==> src/rtl/ipu.sv <==
// ipu -- interrupt priority unit feeding the fetch stage.
//
// Latches rising edges on up to N_SRC request lines as pending, grants the
// lowest-index enabled pending source, and issues a one-cycle ipu_int pulse
// that redirects fetch to the handler. The grant is then tracked through the
// int_ack handshake and the in-service period until fetch decodes the
// return instruction (rti).
//
// Ports:
//   clk, rst          clock; synchronous active-high reset
//   irq[N_SRC]        request lines, rising edge = event
//   irq_en[N_SRC]     per-source grant enable (pending still latches)
//   halt/jorb/ldStall fetch conditions that hold off ipu_int
//   int_ack           fetch's registered copy of ipu_int
//   rti               fetch decoded the return instruction this cycle
//   clr_ovr           clears all overrun flags
//   ipu_int           one-cycle interrupt request to fetch
//   int_id[3]         granted/serviced source index, held until next grant
//   in_service        high from the fire cycle until rti is accepted
//   pending[N_SRC]    latched, not-yet-granted events
//   overrun[N_SRC]    sticky: event arrived while already pending
//
// state    | meaning
// ---------+-----------------------------------------------------------
// IDLE     | nothing granted; looking for an enabled pending source
// REQ      | winner latched in int_id; ipu_int fires when fetch unblocked
// ACK_WAIT | fired last cycle; expecting int_ack from fetch
// SERVICE  | handler running; waiting for rti

module ipu #(
    parameter int N_SRC = 4
) (
    input  logic             clk,
    input  logic             rst,
    input  logic [N_SRC-1:0] irq,
    input  logic [N_SRC-1:0] irq_en,
    input  logic             halt,
    input  logic             jorb,
    input  logic             ldStall,
    input  logic             int_ack,
    input  logic             rti,
    input  logic             clr_ovr,
    output logic             ipu_int,
    output logic [2:0]       int_id,
    output logic             in_service,
    output logic [N_SRC-1:0] pending,
    output logic [N_SRC-1:0] overrun
);

    typedef enum logic [1:0] {
        IDLE     = 2'd0,
        REQ      = 2'd1,
        ACK_WAIT = 2'd2,
        SERVICE  = 2'd3
    } state_t;

    state_t           state_q, state_d;
    logic [N_SRC-1:0] irq_q;
    logic [N_SRC-1:0] pending_q, pending_d;
    logic [N_SRC-1:0] overrun_q, overrun_d;
    logic [2:0]       int_id_q, int_id_d;
    logic             in_service_q, in_service_d;

    logic [N_SRC-1:0] irq_edge;
    logic [N_SRC-1:0] cand;
    logic [N_SRC-1:0] id_sel;
    logic [N_SRC-1:0] clr_pend;
    logic [N_SRC-1:0] retry_set;
    logic [2:0]       win_id;
    logic             fire;

    always_comb begin
        irq_edge = irq & ~irq_q;
        cand     = pending_q & irq_en;
        win_id   = 3'd0;
        // Scan from the top so the lowest index is the last to write.
        for (int i = N_SRC - 1; i >= 0; i--) begin
            if (cand[i]) win_id = 3'(i);
        end
        for (int i = 0; i < N_SRC; i++) begin
            id_sel[i] = (int_id_q == 3'(i));
        end
    end

    always_comb begin
        state_d      = state_q;
        int_id_d     = int_id_q;
        in_service_d = in_service_q;
        clr_pend     = '0;
        retry_set    = '0;
        fire         = 1'b0;
        case (state_q)
            IDLE: begin
                if (|cand) begin
                    state_d  = REQ;
                    int_id_d = win_id;
                end
            end
            REQ: begin
                // int_id stays frozen here; later arrivals never pre-empt.
                fire = ~halt & ~jorb & ~ldStall;
                if (fire) begin
                    clr_pend     = id_sel;
                    in_service_d = 1'b1;
                    state_d      = ACK_WAIT;
                end
            end
            ACK_WAIT: begin
                if (int_ack) begin
                    state_d = SERVICE;
                end else begin
                    // Fetch never took the redirect: put the event back and retry.
                    retry_set    = id_sel;
                    in_service_d = 1'b0;
                    state_d      = IDLE;
                end
            end
            SERVICE: begin
                if (rti) begin
                    in_service_d = 1'b0;
                    state_d      = IDLE;
                end
            end
            default: state_d = IDLE;
        endcase

        // A new edge on the source being cleared keeps it pending.
        pending_d = (pending_q & ~clr_pend) | retry_set | irq_edge;
        overrun_d = clr_ovr ? '0 : overrun_q;
        overrun_d = overrun_d | (irq_edge & pending_q & ~clr_pend);
    end

    always_ff @(posedge clk) begin
        if (rst) begin
            state_q      <= IDLE;
            irq_q        <= '0;
            pending_q    <= '0;
            overrun_q    <= '0;
            int_id_q     <= 3'd0;
            in_service_q <= 1'b0;
        end else begin
            state_q      <= state_d;
            irq_q        <= irq;
            pending_q    <= pending_d;
            overrun_q    <= overrun_d;
            int_id_q     <= int_id_d;
            in_service_q <= in_service_d;
        end
    end

    assign ipu_int    = fire;
    assign int_id     = int_id_q;
    assign in_service = in_service_q | fire;
    assign pending    = pending_q;
    assign overrun    = overrun_q;

endmodule

==> config.mk <==
export PLATFORM = ihp-sg13g2
export DESIGN_NAME = ipu
export DESIGN_NICKNAME = d
export VERILOG_FILES = /design/src/rtl/ipu.sv
export SDC_FILE = /design/constraint.sdc
export NUM_CORES = 1
export LEC_CHECK = 0
export ABC_AREA = 1
export BUFFER_PORTS_ARGS = -buffer_cell sg13g2_buf_4
export CAP_MARGIN = 10
export CORE_MARGIN = 25
export CORE_UTILIZATION = 39
export DETAILED_ROUTE_END_ITERATION = 10
export PLACE_DENSITY = 0.68
export SLEW_MARGIN = 5
export SYNTH_ARGS = -nofsm -noshare
export SYNTH_HDL_FRONTEND = slang
export SYNTH_SLANG_ARGS = --single-unit
==> constraint.sdc <==
create_clock -name clk -period 1.1 [get_ports clk]
set_clock_uncertainty 0.15 [all_clocks]
set_input_delay 0.11 -clock clk [delete_from_list [all_inputs] [get_ports clk]]
set_output_delay 0.11 -clock clk [all_outputs]
set_load 0.02 [all_outputs]
* Yosys cells after proc, flatten, opt, wreduce, memory -nomap -nowiden
Index checks and enable logic that the tools add are counted.
** Storage, ports and cells
- Bits in registers :: 18
- Bits of input ports :: 16
- Output and inout port bits :: 13
- Word-level logic and storage cells :: 58
** Operators by class
- Eq/ne operators :: 10
- Mux-type cells :: 19
- Bitwise logic cells :: 16
- Reductions and logical operators :: 7
** Operators by type and width (count)
- $and 4x4->4 :: 5
- $mux 4 :: 5
- $or 4x4->4 :: 3
- $mux 2 :: 5
- $mux 3 :: 3
- $ne 2x2->1 const B :: 4
- $not 4->4 :: 2
- $pmux 2 s4 :: 1
- $eq 3x2->1 const B :: 2
- $eq 2x2->1 const B :: 2
- $mux 1 :: 4
- $reduce_and 4->1 :: 1
- $reduce_or 4->1 :: 1
- $eq 3x1->1 const B :: 1
- $logic_not 3->1 :: 1
- $not 1->1 :: 3
- $pmux 1 s3 :: 1
- $reduce_and 3->1 :: 1
- $reduce_bool 3->1 :: 1
- $and 1x1->1 :: 2
- $eq 2x1->1 const B :: 1
- $logic_not 2->1 :: 1
- $reduce_and 2->1 :: 1
- $or 1x1->1 :: 1

* Longest topological paths before layout
Gate-level depths: netlist of run 1.
- Word-level depth :: 9
- Gate-level depth with buffers :: 7
- Depth with buffers taken out :: 7

* Least setup slack after synthesis of run 1
Ideal clock, no wire load.
- Path type :: register to register
- From :: reg state_q[0]
- To :: reg in_service_q
- Library setup time :: 0.123 ns
- Arrival time :: 0.650 ns
- Required time :: 0.827 ns
- Setup slack :: 0.177 ns
- Stages on the path, launching flop included :: 7
- Buffers on the path :: 0
- Clock period less this slack :: 0.923 ns
- Path through :: dfrbpq_1 > inv_8 > nor2_2 > nand2_2 > nand2b_2 > nand2_2 > a21oi_1
** On the way
- Word-level cells in the longest chain between the ends :: 3
- Elaborated cells on any way between the ends :: 9
- Those cells by class :: 6 x eq/ne; 1 x mux; 2 x reduce/logical
** Ends and longest elaborated chain
- from (decl) :: RTL line 57 : state_t state_q, state_d;
- from (signal assigned) :: RTL line 142 : state_q <= state_d;
- $eq 2x2->1 or $eq 2x1->1 (tied branches) :: RTL line 92 : case (state_q)
- $ne 2x2->1 (no source line) or $reduce_bool 3->1 (tied branches)
- $reduce_and 4->1 (no source line)
- to (signal assigned) :: RTL line 147 : in_service_q <= in_service_d;
- to (decl) :: RTL line 62 : logic in_service_q, in_service_d;
Parallel ways exist; a longest one is shown, timed or not.
A chain may end at the register's enable or synchronous reset.

* Worst setup path in the final report of run 1
- From :: reg state_q[0]
- To :: out in_service
** On the way
- Word-level cells in the longest chain between the ends :: 3
** Ends and longest elaborated chain
- $eq 2x1->1 :: RTL line 92
- $mux 1 :: RTL line 92
- $or 1x1->1 :: RTL line 153 : assign in_service = in_service_q | fire;
- to (decl) :: RTL line 45 : output logic in_service,
Every way passes these cells.

==> results of run 1 <==
## synthesized netlist by cell type (all sizes together)
library cell	n	area, um^2
a21oi	17	154
and2	1	9.07
buf	2	14.5
dfrbpq	17	833
inv	11	72.6
nand2	23	174
nand2b	2	23.6
nand3	10	90.7
nand3b	2	25.4
nor2	16	123
nor2b	4	36.3
nor3	2	32.7
o21ai	2	18.1
tiehi	1	7.26
tielo	1	7.26
## worst max path at each step
stage | startpoint | to | slack (ns) | cells after the start
after detailed placement | state_q[0] | state_q[1] | 0.12 | 5
final | state_q[0] | in_service | 0.09 | 5
after floorplan | state_q[0] | in_service_q | 0.18 | 6
after CTS | state_q[0] | in_service | 0.07 | 5
after global placement | state_q[0] | state_q[1] | 0.15 | 5
after global routing | state_q[0] | in_service | 0.01 | 5
## worst max-delay path, stage by stage (launching register included)
cell and delay [ns]:
dfrbpq_2 0.23, inv_8 0.03, nor2_2 0.07, nand2_2 0.08, nand2b_2 0.07, buf_8 0.08
## power groups by stage
stage               Combinational, mW  Sequential, mW  Clock (mW)
finish                          0.250           0.920       0.236
global route                    0.277           0.923       0.271
CTS                             0.247           0.919       0.247
detailed placement              0.223           0.934           0
global placement                0.220           0.931           0
floorplan                       0.117           0.941           0
## per-layer routing
metal	GRT usage [%]	routed length (um)
Metal2	9.71	1810
Metal3	6.13	1430
Metal4	0	83
Metal5	0	0
## repair_timing
| action | in CTS | in global routing |
|---|---|---|
| gates resized for setup | 1 | 2 |
| setup endpoints to repair | 2 | 1 |
| hold buffers | 6 | 0 |
| endpoints found under the hold margin | 8 | 0 |
| pin swaps | 1 | 0 |
| setup buffers | 2 | 1 |
## metrics by stage
step,hold slack (ns),instance area [um^2]
after floorplan,0.0127,1740
after global placement,0.120,2130
after detailed placement,0.120,2130
after CTS,0.0191,2310
after global routing,0.0247,2320
final,0.0205,2320
## kinds of logic after synthesis
family / Yosys count
AND/OR/NAND/NOR: 60
flip-flops: 17
other: 2
AO/OA/AOI/OAI: 19
buffers and inverters: 13
## sequential cells by signal, indices dropped and copies added, names as in the netlist
signal and count:
int_id 2, irq_q 4, in_service_q 1, overrun 4, state_q 2, pending 4
## cell type report
cell class                      count  area share (%)
Clock inverter                      3           0.703
Inverter                           11            3.12
Clock buffer                        5            1.95
Multi-Input combinational cell     79            29.6
Tie cell                           18            5.62
Timing Repair Buffer               38            23.0
Sequential cell                    17            36.0
==> flow_summary_export.csv, run 1 <==
group,metric,value,unit
outcome,status,"finished clean",
grt,grt_usage,3.85,%
flow_run,drv_cap,0,
timing,drv_fanout,0,
final_layout,drive_gt1_share,24.6,%
timing,setup_ws,0.0890,ns
final_layout,final_common_cell,"buf_4",
route,vias_per_cell,4.96,
floorplan,die-area,13100,um^2
synth,syn_inst,111,
critical_path,crit_fanout,4,
power,power.density,605,nW/um^2
synth,ys_ff_latch,17,
final_layout,fin_nets,186,
clocking,cts_sinks,17,
power,p_leak,110,nW
grt,grt.overflow.total,0,
grt,antenna_found_initial,0,
synth,syn-mean-instance-area,14.6,um^2
route,num_vias,849,
critical_path,r2r_slack,0.12,ns
route,drc_errors,0,
power,seqPwrFrac,65.5,%
final_layout,fin_util,60.2,%
power,peakVddDrop,0.00521,V
grt,grt_max_degree,8,
synth,ys_types,19,
clocking,tritoncts,"done",
timing,finalSetupViolations,0,
grt,grt_first_pass_wirelength,5260,um
timing,hold_viol_final,0,
final_layout,nFillCells,211,
critical_path,end_kind,"output port",
clocking,cts_root_buffer,"buf_2",
critical_path,rr_worst_depth,6,
critical_path,r2r_end,"state_q[1]",
synth,yosys_warnings,1,
floorplan,die_x,114,um
final_layout,syn_to_final_growth,43.3,%
timing,maxSlewHeadroom,92.3,%
synth,synthXorXnorAreaFrac,0,%
clocking,clock_path_buffers,2,
timing,rsz0062_at_grt,"no",
worst_hold_path,worstHoldPathCells,4,
floorplan,initial_core_util,42.0,%
floorplan,core-area,3860,um^2
worst_hold_path,hold_path_class,"primary input to flip-flop",
critical_path,critPathLaunchType,"flip-flop",
clocking,clk_latency,0.19,ns
synth,synth_simple_gate_area_share,31.8,%
placed_design,dp.cells,154,
power,pwr-share-clk,16.8,%
final_layout,final_cell_mix,"buf_4 (26), nand2_1 (21), a21oi_1 (17), tiehi (17), dfrbpq_1 (15)",
route,dr.pass1.iters,4,
route,routedWlPerCell,19.5,um
worst_hold_path,hold_path_end,"overrun[3]",
floorplan,fp.dieH,114,um
worst_hold_path,min_from,"clr_ovr",
clocking,numCtsBuffers,5,
synth,synth_comb_area_leader,"simple AND/OR/NAND/NOR gates",
synth,synthMuxAreaShare,0,%
timing,tns,0,ns
timing,worst_pin_slew,0.192,ns
route,final_antenna_net_count,0,
critical_path,crit_type,"flip-flop to output port",
final_layout,stdcell_count,171,
timing,fin_crit,1.01,ns
placed_design,gp_congestion,0.481,
power,power_switching,294,uW
timing,fin_crit_sh,91.9,%
final_layout,multi_input_area,688,um^2
synth,synth_area,1620,um^2
floorplan,taps,0,
critical_path,cp.required,0.84,ns
power,p_int,1.11,mW
route,routed_wl,3330,um
floorplan,pin_count,29,
critical_path,crit_arrival,0.75,ns
synth,seq_area_frac_synth,51.3,%
final_layout,insertedDiodeCount,0,
power,sw_frac_of_total,20.9,%
synth,synth-compound-area-share,10.6,%
placed_design,place_hpwl,2740,um
power,combPwrFrac,17.8,%
route,drt-initial-drc-count,57,
placed_design,place_ws,0.120,ns
placed_design,io_buffers,27,
final_layout,seq_area,836,um^2
power,power,1.41,mW
timing,slew_viol_final,0,
clocking,clk_pin_slew,0.06,ns
critical_path,r2r_start,"state_q[0]",
timing,max_freq,989,MHz
grt,grt_pass1_vias,897,
floorplan,rows,16,
clocking,clock_tree.htree_level_count,2,
Power figures use the tool's default switching activity.
==> inputs of run 2 (changes only) <==
--- a/config.mk
+++ b/config.mk
@@ -5,14 +5,14 @@
 export SDC_FILE = /design/constraint.sdc
 export NUM_CORES = 1
 export LEC_CHECK = 0
-export ABC_AREA = 1
 export BUFFER_PORTS_ARGS = -buffer_cell sg13g2_buf_4
 export CAP_MARGIN = 10
 export CORE_MARGIN = 25
 export CORE_UTILIZATION = 39
 export DETAILED_ROUTE_END_ITERATION = 10
-export PLACE_DENSITY = 0.68
+export PLACE_DENSITY = 0.69
 export SLEW_MARGIN = 5
 export SYNTH_ARGS = -nofsm -noshare
 export SYNTH_HDL_FRONTEND = slang
 export SYNTH_SLANG_ARGS = --single-unit
+export TNS_END_PERCENT = 1
==> run 2 against run 1 <==
- register-to-register slack worse by 0.07 ns
- global-route usage barely moved
- final cell count down 8.2%
- critical path type unchanged
==> flow_summary_export.csv, run 2 <==
group,metric,value,unit
power,power.density,593,nW/um^2
grt,antenna_found_initial,0,
synth,yosysTopAreaCell,"dfrbpq_1",
timing,max_freq,945,MHz
critical_path,crit_type,"flip-flop to output port",
floorplan,pin_count,29,
floorplan,core-area,3740,um^2
synth,syn-mean-instance-area,16.1,um^2
outcome,status,"finished clean",
route,num_vias,745,
grt,grt_first_pass_wirelength,5110,um
grt,grt_usage,3.90,%
clocking,cts_root_buffer,"buf_2",
floorplan,initial_core_util,40.9,%
route,routed_wl,3270,um
critical_path,path_cells,"nand2b_1, or4_1, nand2b_1, buf_8",
route,dr.pass1.iters,2,
floorplan,die-area,12700,um^2
route,drt-initial-drc-count,66,
placed_design,dp.cells,142,
clocking,clock_tree.htree_level_count,2,
clocking,numCtsBuffers,5,
critical_path,crit_fanout,4,
clocking,clk_latency,0.19,ns
flow_run,drv_cap,0,
final_layout,syn_to_final_growth,45.1,%
synth,seq_area_frac_synth,54.4,%
critical_path,path_delay_family,"simple AND/OR/NAND/NOR gates",
floorplan,rows,16,
final_layout,insertedDiodeCount,0,
route,routedWlPerCell,20.8,um
placed_design,gp_congestion,0.496,
synth,syn_inst,95,
synth,ys_types,20,
placed_design,place_hpwl,2690,um
final_layout,final_common_cell,"buf_4",
final_layout,final_cell_mix,"buf_4 (26), dfrbpq_1 (17), tiehi (17)",
timing,finalHoldWorstSlack,0.0290,ns
timing,rsz0062_at_grt,"yes",
timing,drv_fanout,0,
critical_path,r2r_slack,0.05,ns
worst_hold_path,hold_path_class,"primary input to flip-flop",
synth,ys.flop_type,"dfrbpq_1",
placed_design,io_buffers,27,
critical_path,cp_num_buf_inv,1,
floorplan,die_x,113,um
critical_path,crit_slowest_cell,"or4_1",
route,wl_metal2,1880,um
synth,synth_most_common_cell,"dfrbpq_1",
critical_path,max_stage_delay,0.20,ns
timing,fin_crit_sh,96.2,%
floorplan,fp.dieH,113,um
route,metal3_length,1370,um
grt,grt_max_degree,9,
timing,finalSetupViolations,0,
grt,grt_pass1_vias,797,
synth,yosys_warnings,1,
synth,synthTopCellsByArea,"dfrbpq_1 (54%), nor2b_1 (7.7%), a21oi_1 (5.9%)",
clocking,clock_path_buffers,2,
final_layout,drive_gt1_share,21.0,%
timing,worst_pin_slew,0.179,ns
route,drc_errors,0,
synth,ys_ff_latch,17,
grt,grt.overflow.total,0,
timing,maxSlewHeadroom,92.9,%
timing,slew_viol_final,0,
clocking,tritoncts,"done",
critical_path,critPathLaunchType,"flip-flop",
floorplan,taps,0,
power,p_leak,110,nW
final_layout,stdcell_count,157,
final_layout,fin_nets,172,
clocking,cts_sinks,17,
route,wl_metal4,21,um
critical_path,crit_arrival,0.80,ns
synth,synth_commonest_cells,"dfrbpq_1 (17), nor2b_1 (13), nand2_1 (12)",
critical_path,worst_path_most_repeated_cell,"nand2b_1",
power,peakVddDrop,0.00780,V
synth,synth_area,1530,um^2
synth,yosysTopAreaCellShare,54.4,%
critical_path,end_kind,"output port",
route,vias_per_cell,4.75,
route,final_antenna_net_count,0,
critical_path,cp.required,0.84,ns
timing,fin_crit,1.06,ns
timing,hold_viol_final,0,
clocking,clk_pin_slew,0.06,ns
==> run 2: final cells by class <==
class	count	area [um^2]
tie cells	18	131
clock inverters	3	16.3
clock buffers	5	45.4
fillers	209	1520
multi-input cells	71	635
flip-flops and latches	17	833
repair buffers	42	557
inverters	1	5.44
==> run 2: per-layer routing <==
metal   global-route usage [%]  vias to the layer above  part of all wire (%)
Metal5                       0                        -                     0
Metal4                       0                        0                  0.64
Metal3                    6.07                        4                    42
Metal2                    10.0                      305                    57
Metal1                       -                      436                     -
==> run 2: cells by family (layout without fill, tap and decap cells) <==
kind of cell / after synthesis / count (layout) / share of synthesized area [%]
flops: 17 / 17 / 54.4
compound gates: 22 / 22 / 13.6
simple gates: 48 / 48 / 26.7
mux: 1 / 1 / 1.18
other cells: 2 / 18 / 0.948
buf+inv: 5 / 51 / 3.20
==> run 2: per-stage QoR <==
stage	setup TNS [ns]	util [%]	instance area, um^2	power [mW]	worst slack [ns]
2_1_floorplan	0	-	1650	0.993	0.140
3_3_place_gp	0	54.8	2050	1.07	0.0729
3_5_place_dp	0	54.8	2050	1.08	0.0492
4_1_cts	-0.000799	59.4	2220	1.33	-0.000799
5_1_grt	-0.259	59.4	2220	1.38	-0.0577
6_report	0	59.4	2220	1.32	0.0415
==> run 2: final timing paths <==
| kind | from | endpoint | cells after the start |
|---|---|---|---|
| worst max-delay path | state_q[0] | in_service | 4 |
| worst min-delay path | clr_ovr | overrun[3] | 4 |
| worst min register to register | overrun[3] | overrun[3] | 2 |
| worst max register to register | state_q[0] | overrun[0] | 5 |
==> run 2: timing repair <==
| item | in CTS | in global routing |
|---|---|---|
| setup buffers | 2 | 0 |
| endpoints found under the hold margin | 4 | 0 |
| resized for setup | 1 | 0 |
| pin swaps | 1 | 11 |
| gates cloned | 0 | 0 |
| hold buffers | 5 | 0 |
| setup endpoints to repair | 2 | 10 |
==> run 2: report_power, final <==
part	total, mW	switching [mW]	internal [mW]
sequential	0.890	0.0186	0.872
clock	0.241	0.142	0.0984
combinational	0.186	0.0827	0.103
total	1.32	0.243	1.07
==> run 2: tightest hold or removal path, stage by stage <==
cell     delay (ns)
buf_4          0.06
nor2_1         0.07
nand2_1        0.05
o21ai_1        0.04
